$ cat src/rtl/cpu_pkg.sv
// Shared CPU definitions: instruction word field positions, mode/op-type encodings and
// the fetch FSM state type. Optional macro: FETCH_ILLEGAL_TRAP_EN adds the StTrap state.
package cpu_pkg;

  // Instruction word field positions
  localparam int unsigned BC_MSB   = 15;
  localparam int unsigned BC_LSB   = 14;
  localparam int unsigned MODE_MSB = 13;
  localparam int unsigned MODE_LSB = 12;
  localparam int unsigned OT_MSB   = 11;
  localparam int unsigned OT_LSB   = 10;
  localparam int unsigned OP1_MSB  = 9;
  localparam int unsigned OP1_LSB  = 7;
  localparam int unsigned OP2_MSB  = 6;
  localparam int unsigned OP2_LSB  = 4;
  localparam int unsigned OPC_MSB  = 3;
  localparam int unsigned OPC_LSB  = 0;

  // Addressing modes
  localparam logic [1:0] MODE_REG = 2'b00;
  localparam logic [1:0] MODE_IMM = 2'b01;
  localparam logic [1:0] MODE_DIR = 2'b10;
  localparam logic [1:0] MODE_RSV = 2'b11;

  // Op type reserved for illegal instructions
  localparam logic [1:0] OT_ILLEGAL = 2'b11;

  typedef enum logic [2:0] {
    StF1,
    StW1,
    StW2,
`ifdef FETCH_ILLEGAL_TRAP_EN
    StTrap,
`endif
    StHold
  } fetch_state_e;

endpackage

$ cat src/rtl/ins_len_decode.sv
// Combinational instruction length / legality decode of a fetched instruction word.
module ins_len_decode
  import cpu_pkg::*;
(
  input  logic [15:0] word_i,
  output logic        two_word_o,
  output logic        illegal_o
);

  logic [1:0] mode;
  logic [1:0] op_type;

  assign mode    = word_i[MODE_MSB:MODE_LSB];
  assign op_type = word_i[OT_MSB:OT_LSB];

  // Immediate and direct modes carry an extension word
  assign two_word_o = (mode == MODE_IMM) || (mode == MODE_DIR);
  assign illegal_o  = (op_type == OT_ILLEGAL) || (mode == MODE_RSV);

  // Remaining fields are decoded downstream
  logic unused_word;
  assign unused_word = ^{word_i[BC_MSB:BC_LSB], word_i[OP1_MSB:OPC_LSB]};

endmodule

$ cat src/rtl/ins_fetch.sv
// Instruction fetch stage: owns the PC, reads the synchronous program ROM, assembles one- or
// two-word instructions and presents them to the decoder over valid/ready.
// Optional macro: FETCH_ILLEGAL_TRAP_EN (trap on illegal words, raises fetch_illegal).
module ins_fetch
  import cpu_pkg::*;
#(
  parameter int unsigned       ADDR_W   = 16,
  parameter int unsigned       DATA_W   = 16,
  parameter logic [ADDR_W-1:0] RESET_PC = '0
) (
  input  logic              clk,
  input  logic              rst_n,
  input  logic              en,
  output logic [ADDR_W-1:0] rom_addr,
  input  logic [DATA_W-1:0] rom_data,
  input  logic              pc_load,
  input  logic [ADDR_W-1:0] pc_load_addr,
  output logic              fetch_valid,
  input  logic              fetch_ready,
  output logic [DATA_W-1:0] fetch_ins,
  output logic [DATA_W-1:0] fetch_ext,
  output logic              fetch_two_word,
  output logic [ADDR_W-1:0] fetch_pc,
  output logic              fetch_illegal
);

  fetch_state_e      state_d, state_q;
  logic [ADDR_W-1:0] pc_d, pc_q;
  logic              valid_d, valid_q;
  logic [DATA_W-1:0] ins_d, ins_q;
  logic [DATA_W-1:0] ext_d, ext_q;
  logic              two_d, two_q;
  logic [ADDR_W-1:0] fpc_d, fpc_q;
  logic              ill_d, ill_q;
  logic              dec_two_word;
  logic              dec_illegal;

  ins_len_decode u_len_decode (
    .word_i     (rom_data),
    .two_word_o (dec_two_word),
    .illegal_o  (dec_illegal)
  );

  // Next-state logic; a redirect overrides everything and drops any partial instruction
  always_comb begin
    state_d = state_q;
    pc_d    = pc_q;
    valid_d = valid_q;
    ins_d   = ins_q;
    ext_d   = ext_q;
    two_d   = two_q;
    fpc_d   = fpc_q;
    ill_d   = ill_q;
    if (pc_load) begin
      state_d = StF1;
      pc_d    = pc_load_addr;
      valid_d = 1'b0;
      ill_d   = 1'b0;
    end else begin
      unique case (state_q)
        StF1: begin
          if (en) begin
            pc_d    = pc_q + ADDR_W'(1);
            state_d = StW1;
          end
        end
        StW1: begin
          // The PC already points past the word now on rom_data
          ins_d = rom_data;
          fpc_d = pc_q - ADDR_W'(1);
`ifdef FETCH_ILLEGAL_TRAP_EN
          if (dec_illegal) begin
            ill_d   = 1'b1;
            state_d = StTrap;
          end else
`endif
          if (dec_two_word) begin
            pc_d    = pc_q + ADDR_W'(1);
            state_d = StW2;
          end else begin
            ext_d   = '0;
            two_d   = 1'b0;
            valid_d = 1'b1;
            state_d = StHold;
          end
        end
        StW2: begin
          ext_d   = rom_data;
          two_d   = 1'b1;
          valid_d = 1'b1;
          state_d = StHold;
        end
        StHold: begin
          if (fetch_ready) begin
            valid_d = 1'b0;
            state_d = StF1;
          end
        end
`ifdef FETCH_ILLEGAL_TRAP_EN
        StTrap: begin
          // PC frozen; only a redirect or reset leaves this state
          state_d = StTrap;
        end
`endif
        default: state_d = StF1;
      endcase
    end
  end

  // State and registered outputs
  always_ff @(posedge clk or negedge rst_n) begin
    if (!rst_n) begin
      state_q <= StF1;
      pc_q    <= RESET_PC;
      valid_q <= 1'b0;
      ins_q   <= '0;
      ext_q   <= '0;
      two_q   <= 1'b0;
      fpc_q   <= '0;
      ill_q   <= 1'b0;
    end else begin
      state_q <= state_d;
      pc_q    <= pc_d;
      valid_q <= valid_d;
      ins_q   <= ins_d;
      ext_q   <= ext_d;
      two_q   <= two_d;
      fpc_q   <= fpc_d;
      ill_q   <= ill_d;
    end
  end

  assign rom_addr       = pc_q;
  assign fetch_valid    = valid_q;
  assign fetch_ins      = ins_q;
  assign fetch_ext      = ext_q;
  assign fetch_two_word = two_q;
  assign fetch_pc       = fpc_q;

`ifdef FETCH_ILLEGAL_TRAP_EN
  assign fetch_illegal = ill_q;
`else
  assign fetch_illegal = 1'b0;
  logic unused_trap;
  assign unused_trap = ^{dec_illegal, ill_q};
`endif

endmodule

$ cat config.mk
export PLATFORM = asap7
export DESIGN_NAME = ins_fetch
export DESIGN_NICKNAME = d
export VERILOG_FILES = /design/src/rtl/cpu_pkg.sv /design/src/rtl/ins_len_decode.sv /design/src/rtl/ins_fetch.sv
export SDC_FILE = /design/constraint.sdc
export NUM_CORES = 1
export LEC_CHECK = 0
export ABC_AREA = 1
export BUFFER_PORTS_ARGS = -buffer_cell BUFx2_ASAP7_75t_R
export CAP_MARGIN = 20
export CORE_UTILIZATION = 48
export CORNER = WC
export DETAILED_ROUTE_END_ITERATION = 6
export PLACE_DENSITY = 0.82
export SLEW_MARGIN = 20
export SYNTH_ARGS = -nofsm -noshare
export SYNTH_HDL_FRONTEND = slang
export SYNTH_HIERARCHICAL = 1
export SYNTH_MINIMUM_KEEP_SIZE = 0
export SYNTH_SLANG_ARGS = --single-unit
$ cat constraint.sdc
# times in ps, capacitances in fF
create_clock -name clk -period 500 [get_ports clk]
set_clock_uncertainty 20 [all_clocks]
set_input_delay 75 -clock clk [delete_from_list [all_inputs] [get_ports clk]]
set_output_delay 75 -clock clk [all_outputs]
set_load 0.5 [all_outputs]
$ cat asap7_excerpts/config.mk
# Some lines of asap7/config.mk
# A value set with ?= is a default, which the design's own settings replace.
export DONT_USE_CELLS          = *x1p*_ASAP7* *xp*_ASAP7*
export DONT_USE_CELLS          += SDF* ICG*
export MIN_ROUTING_LAYER       ?= M2
export MIN_CLK_ROUTING_LAYER   ?= M4
export MAX_ROUTING_LAYER       ?= M7
$ cat asap7_excerpts/tech.lef
# Some lines of asap7/lef/asap7_tech_1x_201209.lef
LAYER M1
  TYPE ROUTING ;
  DIRECTION VERTICAL ;
  PITCH 0.036 ;
  WIDTH 0.018 ;
END M1
LAYER M2
  TYPE ROUTING ;
  DIRECTION HORIZONTAL ;
  WIDTH 0.018 ;
  PITCH 0.045 0.036 ;
END M2
LAYER M3
  TYPE ROUTING ;
  DIRECTION VERTICAL ;
  PITCH 0.036 ;
  WIDTH 0.018 ;
END M3
LAYER M4
  TYPE ROUTING ;
  DIRECTION HORIZONTAL ;
  PITCH 0.048 ;
  WIDTH 0.024 ;
END M4
LAYER M5
  TYPE ROUTING ;
  DIRECTION VERTICAL ;
  PITCH 0.048 ;
  WIDTH 0.024 ;
END M5
LAYER M6
  TYPE ROUTING ;
  DIRECTION HORIZONTAL ;
  PITCH 0.064 ;
  WIDTH 0.032 ;
END M6
LAYER M7
  TYPE ROUTING ;
  DIRECTION VERTICAL ;
  PITCH 0.064 ;
  WIDTH 0.032 ;
  TYPE ROUTING ;
  DIRECTION VERTICAL ;
END M7
# Some lines of asap7/lef/asap7sc7p5t_28_R_1x_220121a.lef
SITE asap7sc7p5t
  CLASS CORE ;
  SIZE 0.054 BY 0.270 ;
END asap7sc7p5t
$ cat asap7_excerpts/setRC.tcl
# Some lines of asap7/setRC.tcl
# Resistance in kohm and capacitance in fF, per um of wire. Final timing uses extracted values instead.
set_layer_rc -layer M2 -resistance 4.62311E-02 -capacitance 1.84542E-01
set_layer_rc -layer M3 -resistance 3.63251E-02 -capacitance 1.53955E-01
set_layer_rc -layer M4 -resistance 2.03083E-02 -capacitance 1.89434E-01
set_layer_rc -layer M5 -resistance 1.93005E-02 -capacitance 1.71593E-01
set_layer_rc -layer M6 -resistance 1.18619E-02 -capacitance 1.76146E-01
set_layer_rc -layer M7 -resistance 1.25311E-02 -capacitance 1.47030E-01
set_wire_rc -signal -resistance 3.23151E-02 -capacitance 1.73323E-01
set_wire_rc -clock -resistance 5.13971E-02 -capacitance 1.44549E-01
$ cat asap7_excerpts/cells.lib
/* Parts of the Liberty data used for synthesis and timing (excerpt, values as in the source). It
   holds, for a selection of cell families, the type with the most instances after synthesis of run
   1. Some cells of the worst setup path after layout of run 1 are included. Some of that path's
   arcs have their delay table, with only the index points near the path's slews and loads. Of an
   arc's conditions, only those that set its delay on the path are kept. All files have the units
   and conditions of the first. Other cells, attributes and tables are omitted. */
/* asap7/lib/NLDM/asap7sc7p5t_AO_RVT_SS_nldm_211120.lib.gz */
library (asap7sc7p5t_AO_RVT_SS_nldm_211120) {
  delay_model : table_lookup;
  capacitive_load_unit (1,ff);
  leakage_power_unit : "1pW";
  time_unit : "1ps";
  voltage_unit : "1V";
  nom_temperature : 100;
  nom_voltage : 0.63;
  operating_conditions (PVT_0P63V_100C) {
    process : 1;
    temperature : 100;
    voltage : 0.63;
  }
  lu_table_template (delay_template_7x7_x1) {
    variable_1 : input_net_transition;
    variable_2 : total_output_net_capacitance;
  }
  cell (AOI21x1_ASAP7_75t_R) {
    area : 0.11664;
    pin (Y) {
      direction : output;
      function : "(!A1 * !B) + (!A2 * !B)";
      timing () {
        related_pin : "A2";
        timing_sense : negative_unate;
        timing_type : combinational;
        cell_fall (delay_template_7x7_x1) {
          index_1 ("40, 80");
          index_2 ("0.72, 1.44, 2.88");
          values ( \
            "18.6395, 22.541, 29.6529", \
            "24.4208, 29.4276, 37.9724" \
          );
        }
      }
    }
    pin (A1) {
      direction : input;
      capacitance : 1.02945;
    }
    pin (A2) {
      direction : input;
      capacitance : 0.885352;
    }
    pin (B) {
      direction : input;
      capacitance : 1.06635;
    }
  }
}
/* asap7/lib/NLDM/asap7sc7p5t_INVBUF_RVT_SS_nldm_220122.lib.gz */
library (asap7sc7p5t_INVBUF_RVT_SS_nldm_211120) {
  lu_table_template (delay_template_7x7_x1) {
    variable_1 : input_net_transition;
    variable_2 : total_output_net_capacitance;
  }
  cell (INVx1_ASAP7_75t_R) {
    area : 0.04374;
    leakage_power () {
      value : 707.158;
    }
    pin (Y) {
      direction : output;
      function : "!A";
    }
    pin (A) {
      direction : input;
      capacitance : 0.578766;
    }
  }
  cell (INVx2_ASAP7_75t_R) {
    area : 0.05832;
    pin (Y) {
      direction : output;
      function : "!A";
      timing () {
        related_pin : "A";
        timing_sense : negative_unate;
        timing_type : combinational;
        cell_fall (delay_template_7x7_x1) {
          index_1 ("80, 160");
          index_2 ("2.88, 5.76, 11.52");
          values ( \
            "31.2309, 43.3065, 60.842", \
            "42.288, 59.2652, 84.1483" \
          );
        }
      }
    }
    pin (A) {
      direction : input;
      capacitance : 1.10936;
    }
  }
}
/* asap7/lib/NLDM/asap7sc7p5t_OA_RVT_SS_nldm_211120.lib.gz */
library (asap7sc7p5t_OA_RVT_SS_nldm_211120) {
  lu_table_template (delay_template_7x7_x1) {
    variable_1 : input_net_transition;
    variable_2 : total_output_net_capacitance;
  }
  cell (OAI21x1_ASAP7_75t_R) {
    area : 0.11664;
    pin (Y) {
      direction : output;
      function : "(!A1 * !A2) + (!B)";
      timing () {
        related_pin : "B";
        timing_sense : negative_unate;
        timing_type : combinational;
        when : "(!A1 * A2)";
        cell_rise (delay_template_7x7_x1) {
          index_1 ("20, 40");
          index_2 ("0.72, 1.44");
          values ( \
            "13.127, 16.0985", \
            "17.3281, 21.4782" \
          );
        }
      }
    }
    pin (A1) {
      direction : input;
      capacitance : 1.02824;
    }
    pin (A2) {
      direction : input;
      capacitance : 0.874367;
    }
    pin (B) {
      direction : input;
      capacitance : 1.16756;
    }
  }
}
/* asap7/lib/NLDM/asap7sc7p5t_SEQ_RVT_SS_nldm_220123.lib */
library (asap7sc7p5t_SEQ_RVT_SS_nldm_220123) {
  cell (DFFASRHQNx1_ASAP7_75t_R) {
    area : 0.37908;
    leakage_power () {
      value : 4004.39;
    }
    pin (QN) {
      direction : output;
      function : "IQN";
    }
    pin (CLK) {
      direction : input;
      capacitance : 0.433982;
    }
    pin (D) {
      direction : input;
      capacitance : 0.527811;
    }
    pin (RESETN) {
      direction : input;
      capacitance : 0.704025;
    }
    pin (SETN) {
      direction : input;
      capacitance : 1.02641;
    }
    ff (IQN,IQNN) {
      clear : "!SETN";
      clocked_on : "CLK";
      next_state : "!D";
      preset : "!RESETN";
    }
  }
}
/* asap7/lib/NLDM/asap7sc7p5t_SIMPLE_RVT_SS_nldm_211120.lib.gz */
library (asap7sc7p5t_SIMPLE_RVT_SS_nldm_211120) {
  lu_table_template (delay_template_7x7_x1) {
    variable_1 : input_net_transition;
    variable_2 : total_output_net_capacitance;
  }
  cell (NOR2x1_ASAP7_75t_R) {
    area : 0.08748;
    leakage_power () {
      value : 1352.53;
    }
    pin (Y) {
      direction : output;
      function : "(!A * !B)";
    }
    pin (A) {
      direction : input;
      capacitance : 0.940205;
    }
    pin (B) {
      direction : input;
      capacitance : 0.955654;
    }
  }
  cell (OR3x1_ASAP7_75t_R) {
    area : 0.08748;
    pin (Y) {
      direction : output;
      function : "(A) + (B) + (C)";
      timing () {
        related_pin : "B";
        timing_sense : positive_unate;
        timing_type : combinational;
        cell_fall (delay_template_7x7_x1) {
          index_1 ("10, 20, 40, 80");
          index_2 ("1.44, 2.88");
          values ( \
            "49.032, 58.0555", \
            "51.1394, 60.1678", \
            "55.5064, 64.4964", \
            "63.2275, 72.5394" \
          );
        }
      }
    }
    pin (A) {
      direction : input;
      capacitance : 0.549179;
    }
    pin (B) {
      direction : input;
      capacitance : 0.510903;
    }
    pin (C) {
      direction : input;
      capacitance : 0.511424;
    }
  }
}
# The excerpt's cells in the synthesized netlist of run 1
[synth_cells_by_type]
columns = ["cell", "count", "total_area_um2"]
rows = [
  ["INVx1", 69, 3.018],
  ["DFFASRHQNx1", 68, 25.777],
  ["NOR2x1", 39, 3.412],
  ["OAI21x1", 29, 3.383],
  ["AOI21x1", 13, 1.516],
  ["INVx2", 12, 0.700],
  ["OR3x1", 2, 0.175],
  ["types not in the excerpt (24)", 195, 19.916],
  ["total", 427, 57.897],
]

# Worst setup path after layout of run 1, arc by arc
# Extracted parasitics: loads include the wires, and delays are computed at the effective capacitance, not at the whole load.
[layout_launch]
path_kind = "reg2reg"
launch_clk_at_ps = 90.3
[layout_arcs]
columns = ["cell", "pins", "edge_in_out", "input_wire_delay_ps", "in_slew_ps", "fanout", "output_load_fF", "arc_delay_ps"]
rows = [
  ["DFFASRHQNx1", "CLK -> QN", "rise -> rise", 0.0, 33.3, 5, 4.11, 116.6],
  ["INVx2", "A -> Y", "rise -> fall", 0.2, 81.1, 4, 3.14, 32.4],
  ["OR3x1", "B -> Y", "fall -> fall", 0.3, 35.4, 2, 2.70, 62.2],
  ["NAND2x2", "B -> Y", "fall -> rise", 0.2, 39.1, 2, 3.42, 31.0],
  ["NAND2x2", "B -> Y", "rise -> fall", 0.3, 36.7, 9, 10.54, 39.5],
  ["INVx4", "A -> Y", "fall -> rise", 1.8, 59.6, 13, 13.66, 44.8],
  ["AOI21x1", "A2 -> Y", "rise -> fall", 4.4, 65.2, 1, 1.35, 26.3],
  ["OAI21x1", "B -> Y", "fall -> rise", 0.1, 33.5, 1, 0.61, 15.4],
]
[layout_capture]
arrival_ps = 465.9
required_time_ps = 538.3
slack_ps = 72.5

==> results.txt, run 1 <==
Buffers on Ports = 102
GRT overflow = 0
Worst Tran Pin Value = 190 ps
CTS root buf = BUFx4
H-tree Lvls = 3
Commonest non-fill, non-tap cell in the layout = BUFx2
GRT Total Usage = 8.82%
Syn Area/Cell = 0.136 um^2
CTS sink cnt = 68
Antenna Nets Post-Route = 0
1st-pass router iterations = 2
Die area = 168 um^2
Final wirelength = 1.19 mm
Achievable Freq = 2340 MHz
Clock Latency Late Sink = 92 ps
Via/cell ratio = 6.35
Max Cap Violations = 0
Rel. slew slack = 40.7%
DR WL/cell = 1.75 um
Area Growth Syn to Fin = 23.0%
Die height = 13.0 um
CP Launch Type = flop
CTS tree = built
Crit share post-route = 85.5%
WP data arrival = 466 ps
NumNets Final = 632
Crit end category = flop
Number of global-route vias before repair = 4,085
Pwr dens = 7150 mW/mm^2
RePlAce Congestion = 0.541
Starting Density = 48.9%
Unrepaired setup endpoints after global routing = no
Overall power = 507 uW
Largest net degree at the start of global routing = 54
IO Count = 104
Worst Setup Slack, final = 72.5 ps
Status = finished clean
Final TNS setup = 0 ps
Cell Rows = 40
Final Hold Fails = 0
Die width = 13.0 um
DP HPWL = 903 um
Design area = 70.8 um^2
Dpl cell area = 67.6 um^2
VDD IR max = 3910 uV
Core Area = 118 um^2
Most frequent cells in the layout = 124 x BUFx2, 69 x INVx1, 68 x DFFASRHQNx1, 68 x TIEHIx1, 39 x NOR2x1
Final min period = 428 ps
Hold Crit Class = input pin to async pin
Clock Pin Slew Worst Setup and Hold Paths = 35 ps
Mapped Cells = 424
First-pass GRT wire length = 1.90 mm
Slew Limit Fails = 0
Synthesized area = 57.6 um^2
Share of layout cells above drive strength 1 = 35.2%
Leak = 631 nW
Initial drt markers = 104
CP Max Fanout = 13
Minimum hold slack = 9.48 ps
N_diodes = 0
CTS buffer count = 9
DRC Markers = 0
WS Path Type = flop to flop
Finish-stage setup viols = 0
FILL cells = 644
Yosys warnings = 33
Required @ worst endpoint = 538 ps
Clk buf depth = 2
Vias = 4,317
Dpl ws = 78.5 ps
where the power goes:
| part | total [mW] | leakage, nW | switching [mW] | internal (mW) |
|---|---|---|---|---|
| combinational | 0.206 | 444 | 0.101 | 0.105 |
| clock | 0.0928 | 31.7 | 0.0470 | 0.0458 |
| sequential | 0.208 | 155 | 0.0325 | 0.175 |
layout make-up:
class,instances,area [um^2],share of cell area (%)
multi-input combinational,235,24.4,34.5
tap,80,2.33,3.29
clock inverter,4,0.365,0.515
sequential,68,25.8,36.4
timing repair buffer,128,9.45,13.3
inverter,84,3.98,5.62
tie,69,3.02,4.26
clock buffer,12,1.47,2.08
registers in the layout, indices dropped and copies added, names as in the netlist:
register / cells
fetch_pc: 16
state_q: 2
fetch_valid: 1
fetch_ins: 16
rom_addr: 16
fetch_ext: 16
fetch_two_word: 1
routing by layer:
| layer | global-route usage, % | up-vias | wire, um |
|---|---|---|---|
| M7 | 0 | - | 0 |
| M6 | 0 | 0 | 0 |
| M3 | 18.4 | 344 | 598 |
| M1 | - | 1595 | - |
| M5 | 3.26 | 0 | 60 |
| M2 | 19.0 | 2294 | 388 |
| M4 | 2.56 | 84 | 144 |
repair_timing:
item,4_1_cts,5_1_grt
hold endpoints to repair,70,0
hold buffers,19,0
setup buffers,0,0
gates resized for setup,0,0
stage by stage:
stage | util (%) | cells
after global routing | 60.1 | 680
final | 60.1 | 680
after global placement | 57.4 | 645
after detailed placement | 57.4 | 645
after CTS | 60.1 | 680
after floorplan | - | 491
critical path: stages, from the launching register on:
cell and delay (ps):
DFFASRHQNx1 117, INVx2 32, OR3x1 62, NAND2x2 31, NAND2x2 40, INVx4 45, AOI21x1 26, OAI21x1 15
path summary, 6_finish.rpt:
check	start	to	slack [ps]	cells after the start
worst max-delay path	state_q[0]	rom_addr[9]	72	7
worst min-delay path	rst_n	rom_addr[10]	9	2
worst max register to register	state_q[0]	rom_addr[9]	72	7
worst min register to register	fetch_pc[14]	fetch_pc[14]	62	1
max in group asynchronous	rst_n	fetch_pc[5]	310	3
min in group clk	pc_load_addr[10]	rom_addr[10]	11	4
Note: power is estimated with default switching activity, not from simulation.
==> run 2: changes to the inputs <==
Settings changed: ABC_AREA 1 to unset, CORE_MARGIN set to 1, PLACE_DENSITY 0.82 to 0.83.
==> run 2 against run 1 <==
  * Power decreased by 27%
  * Count of clock-buffer cells in the layout increased by 1
  * Critical path depth decreased by 2
  * Critical endpoint is now fetch_pc[15]
  * Largest cell class unchanged
==> results.txt, run 2 <==
Status = finished clean
Slew Limit Fails = 0 (unchanged)
NumNets Final = 613 (-3.0%)
Number of global-route vias before repair = 3,832 (-6.2%)
Worst Tran Pin Value = 172 ps (-17.5 ps)
Final min period = 469 ps (+41.6 ps)
Psw = 117 uW (-35%)
Clock Pin Slew Worst Setup and Hold Paths = 52 ps (+17 ps)
CTS buffer count = 9 (unchanged)
Synthesized area = 52.4 um^2 (-9.0%)
Critical Path Max Stage Delay = 135 ps (+18 ps)
M2 WL = 374 um (-3.6%)
Most frequent cells in the layout = 164 x BUFx2, 71 x INVx1, 68 x DFFASRHQNx1, 68 x TIEHIx1, 48 x AND2x2
Final wirelength = 1.14 mm (-4.7%)
Core Area = 107 um^2 (-9.2%)
Setup repair bufs after CTS = 0 (unchanged)
DRC Markers = 0 (unchanged)
Critical path depth = 5 (-2)
1st-pass router iterations = 4 (+2)
Top cell by count, worst path = AND5x2
WL M3 = 555 um (-7.2%)
Crit end category = flop
Area Growth Syn to Fin = 30.9%
Syn Area/Cell = 0.144 um^2 (+6.0%)
Starting Density = 49.0% (+0.13 points)
Buffers on Ports = 102 (unchanged)
Yosys warnings = 33 (unchanged)
Vias = 3,976 (-7.9%)
VDD IR max = 2650 uV (-32%)
Routed M4 length = 116 um (-19%)
Hold Path Depth = 3
Achievable Freq = 2130 MHz (-8.9%)
N_diodes = 0 (unchanged)
CP Launch Type = flop
Crit-path leading delay family = simple AND/OR/NAND/NOR gates
Crit share post-route = 93.8% (+8.3 points)
Cell Rows = 38 (-5.0%)
WS Path Type = flop to flop
FILL cells = 545 (-15%)
Mapped Cells = 364 (-14%)
Placed cells = 600 (-7.0%)
Antenna Nets Post-Route = 0 (unchanged)
Final Hold Fails = 0 (unchanged)
DP HPWL = 845 um (-6.4%)
Post_cts resized = 0 (unchanged)
CP bufs+invs = 0 (-2)
Leak = 645 nW (+2.3%)
Int Pwr = 254 uW (-22%)
Pwr dens = 5420 mW/mm^2 (-24%)
CTS root buf = BUFx2
CP Max Fanout = 8 (-5)
Via/cell ratio = 6.05 (-4.7%)
WP data arrival = 518 ps (+52 ps)
DR WL/cell = 1.73 um (-1.4%)
Combinational share of power = 35.9% (-4.8 points)
Worst reg2reg setup slack = 31 ps (-42 ps)
Dpl ws = 41.9 ps (-36.6 ps)
GRT Total Usage = 9.11% (+0.29 points)
GRT overflow = 0 (unchanged)
First-pass GRT wire length = 1.79 mm (-5.9%)
Rel. slew slack = 46.1% (+5.5 points)
Worst Reg-to-Reg Cells = 5 (-2)
Clock Latency Late Sink = 95 ps (+4 ps)
CTS tree = built
Reg power frac = 44.0% (+3.0 points)
Post-cts hold buffer count = 21 (+2)
Die height = 12.4 um (-3.9%)
Overall power = 371 uW (-27%)
Die area = 155 um^2 (-7.6%)
Slowest cell on the critical path = DFFASRHQNx1
IO Count = 104 (unchanged)
CTS sink cnt = 68 (unchanged)
Clk pwr share = 20.1% (+1.8 points)
Util after Layout = 64.1% (+4.0 points)
Die width = 12.4 um (-3.9%)
Clk buf depth = 2 (unchanged)
Hold Crit Class = input pin to flop
Unrepaired setup endpoints after global routing = no
Sw Ratio = 31.4% (-4.2 points)
Count of non-filler cells in the finished layout = 657 (-3.4%)
RePlAce Congestion = 0.529 (-2.3%)
H-tree Lvls = 3 (unchanged)
Worst Setup Slack, final = 30.9 ps (-41.6 ps)
Initial drt markers = 40 (-62%)
Finish-stage setup viols = 0 (unchanged)
Final TNS setup = 0 ps (unchanged)
Max Cap Violations = 0 (unchanged)
Largest net degree at the start of global routing = 48 (-11%)
Share of layout cells above drive strength 1 = 44.2% (+9.1 points)
Required @ worst endpoint = 549 ps (+11 ps)
Commonest non-fill, non-tap cell in the layout = BUFx2
Crit path cell chain = AND5x2, AND5x2, AND4x2, XNOR2x1, AO21x2
==> run 2: changes by cell type in the layout (fill, tap and decap cells not counted), sizes merged, moves of 12 or more <==
cell / delta
OAI21: -27
NAND2: -32
AND2: +28
INV: -14
AO22: +15
XNOR2: +28
AO32: -16
BUF: +29
NOR2: -36
AO21: +12
==> run 2: worst paths after layout <==
kind,from,endpoint
max reg2reg,rom_addr[0],fetch_pc[15]
max in group asynchronous,rst_n,fetch_pc[12]
max,rom_addr[0],fetch_pc[15]
min reg2reg,fetch_pc[6],fetch_pc[6]
min,pc_load_addr[10],rom_addr[10]
min in group asynchronous,rst_n,fetch_pc[0]
==> run 2: per-stage QoR <==
stage / hold WS [ps] / instance area (um^2)
CTS: 0.263 / 67.1
detailed placement: 66.9 / 64.2
global placement: 62.6 / 64.2
finish: 8.03 / 68.6
floorplan: 26.8 / 55.3
global route: 0.434 / 68.6
==> run 2: final cells by class <==
type / instances / area (um^2) / area share, %
multi-input combinational: 201 / 21.6 / 31.5
sequential: 68 / 25.8 / 37.6
clock buffer: 13 / 1.18 / 1.72
clock inverter: 3 / 0.233 / 0.340
tap: 76 / 2.22 / 3.23
timing repair buffer: 156 / 11.4 / 16.7
tie: 69 / 3.02 / 4.40
inverter: 71 / 3.11 / 4.53
==> run 2: power by group through the flow <==
| stage | combinational [mW] | clock [mW] | sequential (mW) |
|---|---|---|---|
| after detailed placement | 0.130 | 0 | 0.167 |
| after global placement | 0.128 | 0 | 0.166 |
| after floorplan | 0.0835 | 0 | 0.163 |
| final | 0.134 | 0.0745 | 0.163 |
| after global routing | 0.142 | 0.0789 | 0.165 |
| after CTS | 0.133 | 0.0749 | 0.164 |
==> run 2: worst register-to-register path: cells and delay by family (launching register included) <==
family	cells	stage delay (ps)
xor gates and xnor gates	1	33
AOI/OAI and AO/OA	1	36
and+or+nand+nor	3	219
DFF	1	135
==> run 2: per-layer routing <==
metal	part of all wire, %	global-route usage, %
M2	33	19.1
M5	7.9	4.38
M3	49	18.3
M6	0	0
M7	0	0
M4	10	3.13
==> run 3: changes to the inputs <==
Clock period 500 ps to 460 ps, I/O delays scaled along.
==> run 3 against run 2 <==
  * Power rose by 9.9%
  * Routed wire length down 1.7%
  * Combinational power rose by 13%
  * Clock power is 9.4% higher
  * Final area is 2.9% higher
  * First-iteration DRC count is 18% higher
  * Via count rose by 2.4%
  * Critical path type unchanged
  * Hold slack better by 7.1 ps
  * Final cell count increased by 3.8%
  * Count of clock-buffer cells in the layout shrank 2
  * Highest routed layer unchanged
  * Non-clock buffer count increased by 25
  * Sequential share of layout area shrank 1.1 points
==> results.txt, run 3 (synthesized netlist as in run 2, its figures left out) <==
GRT Total Usage = 9.09% (-0.023 points)
WS Path Type = flop to flop
Final TNS setup = 0 ps (unchanged)
Core Area = 107 um^2 (unchanged)
CP Max Fanout = 5 (-3)
CTS sink cnt = 68 (unchanged)
Die area = 155 um^2 (unchanged)
Worst Tran Pin Value = 166 ps (-6.75 ps)
CTS root buf = BUFx2
CTS buffer count = 9 (unchanged)
Hold Crit Class = input pin to async pin
Max Cap Violations = 0 (unchanged)
Leak = 676 nW (+4.7%)
CTS tree = built
Slowest cell on the critical path = DFFASRHQNx1
Starting Density = 49.0% (unchanged)
Design area = 70.6 um^2 (+2.9%)
Vias = 4,070 (+2.4%)
Most frequent cells in the layout = 184 x BUFx2, 71 x INVx1, 68 x DFFASRHQNx1, 68 x TIEHIx1, 48 x AND2x2
Unrepaired setup endpoints after global routing = no
Crit share post-route = 96.1% (+2.2 points)
R2r startpoint = rom_addr[3]
Area Growth Syn to Fin = 34.7%
DRC Markers = 0 (unchanged)
DR WL/cell = 1.64 um (-5.3%)
Die height = 12.4 um (unchanged)
Antenna Nets Post-Route = 0 (unchanged)
Slew Limit Fails = 0 (unchanged)
IO Count = 104 (unchanged)
Critical path depth = 5 (unchanged)
Commonest non-fill, non-tap cell in the layout = BUFx2
Crit path cell chain = AND5x2, AND5x2, AND4x2, XNOR2x1, AO21x2
Status = finished clean
Critical Path Max Stage Delay = 118 ps (-17 ps)
Rel. slew slack = 48.3% (+2.1 points)
Largest net degree at the start of global routing = 41 (-15%)
Count of non-filler cells in the finished layout = 682 (+3.8%)
Final min period = 442 ps (-27.3 ps)
Worst Setup EP = fetch_pc[15]
Top cell by count, worst path = AND5x2
Placed cells = 611 (+1.8%)
N_diodes = 0 (unchanged)
Number of global-route vias before repair = 3,857 (+0.65%)
H-tree Lvls = 3 (unchanged)
Setup repair bufs after CTS = 0 (unchanged)
Clock Pin Slew Worst Setup and Hold Paths = 55 ps (+3 ps)
1st-pass router iterations = 3 (-1)
First-pass GRT wire length = 1.77 mm (-0.84%)
Dpl cell area = 65.1 um^2 (+1.4%)
Overall power = 408 uW (+9.9%)
Clk buf depth = 2 (unchanged)
Share of layout cells above drive strength 1 = 46.5% (+2.3 points)
Cell Rows = 38 (unchanged)
Required @ worst endpoint = 509 ps (-40 ps)
Achievable Freq = 2260 MHz (+6.2%)
Crit end category = flop
Crit. Startpoint = rom_addr[3]
Initial drt markers = 47 (+18%)
Crit-path leading delay family = simple AND/OR/NAND/NOR gates
GRT overflow = 0 (unchanged)
Final wirelength = 1.12 mm (-1.7%)
FILL cells = 552 (+1.3%)
CP bufs+invs = 0 (unchanged)
Worst reg2reg setup slack = 18 ps (-13 ps)
Capture point of the worst reg-to-reg path = fetch_pc[15]
WP data arrival = 491 ps (-27 ps)
Worst Reg-to-Reg Cells = 5 (unchanged)
Clock Latency Late Sink = 96 ps (about the same)
VDD IR max = 3300 uV (+24%)
Pwr dens = 5790 mW/mm^2 (+6.8%)
Final Hold Fails = 0 (unchanged)
Finish-stage setup viols = 0 (unchanged)
Via/cell ratio = 5.97 (-1.4%)
CP Launch Type = flop
DP HPWL = 822 um (-2.8%)
Die width = 12.4 um (unchanged)
NumNets Final = 638 (+4.1%)
Buffers on Ports = 102 (unchanged)
RePlAce Congestion = 0.524 (-0.93%)
==> run 3: routing by layer <==
| layer | track usage (%) | share of wire (%) | vias up | wire (um) |
|---|---|---|---|---|
| M1 | - | - | 1559 | - |
| M4 | 2.95 | 11 | 87 | 119 |
| M6 | 0 | 0 | 0 | 0 |
| M5 | 4.68 | 7.7 | 0 | 86 |
| M2 | 18.6 | 32 | 2146 | 361 |
| M3 | 18.5 | 49 | 278 | 549 |
| M7 | 0 | 0 | - | 0 |
==> run 3: area by class of cell <==
class | instances | area, um^2 | share of cell area [%]
sequential | 68 | 25.8 | 36.5
multi-input combinational | 201 | 21.6 | 30.6
timing repair buffer | 181 | 13.4 | 19.0
inverter | 71 | 3.11 | 4.40
tie | 69 | 3.02 | 4.28
tap | 76 | 2.22 | 3.14
clock buffer | 11 | 1.04 | 1.47
clock inverter | 5 | 0.408 | 0.578
==> run 3: repair_timing <==
item	in CTS	in global routing
endpoints found under the setup margin	0	0
endpoints found under the hold margin	88	3
hold buffers	52	3
==> run 3: tightest hold or removal path: cells and delay by family <==
family,cells,cell delay (ps)
buffers and inverters,4,113
==> run 3: metrics by stage <==
stage	hold slack (ps)	utilization (%)	worst slack, ps
after floorplan	20.8	-	15.9
after global placement	62.5	60.8	33.5
after detailed placement	64.1	60.8	28.5
after CTS	0.983	65.8	20.1
after global routing	5.92	66.0	5.92
final	15.2	66.0	18.2
==> run 3: worst min-delay path by stage <==
stage	to	slack (ps)
after global routing	fetch_ext[13]	6
after floorplan	fetch_ext[0]	21
after CTS	fetch_ext[13]	1
after detailed placement	fetch_pc[6]	64
after global placement	fetch_pc[6]	62
final	fetch_ins[11]	15
==> run 3: power by group <==
group | switching [mW] | internal (mW)
registers | 0.0135 | 0.162
clock network | 0.0491 | 0.0324
logic | 0.0669 | 0.0843
total | 0.130 | 0.278
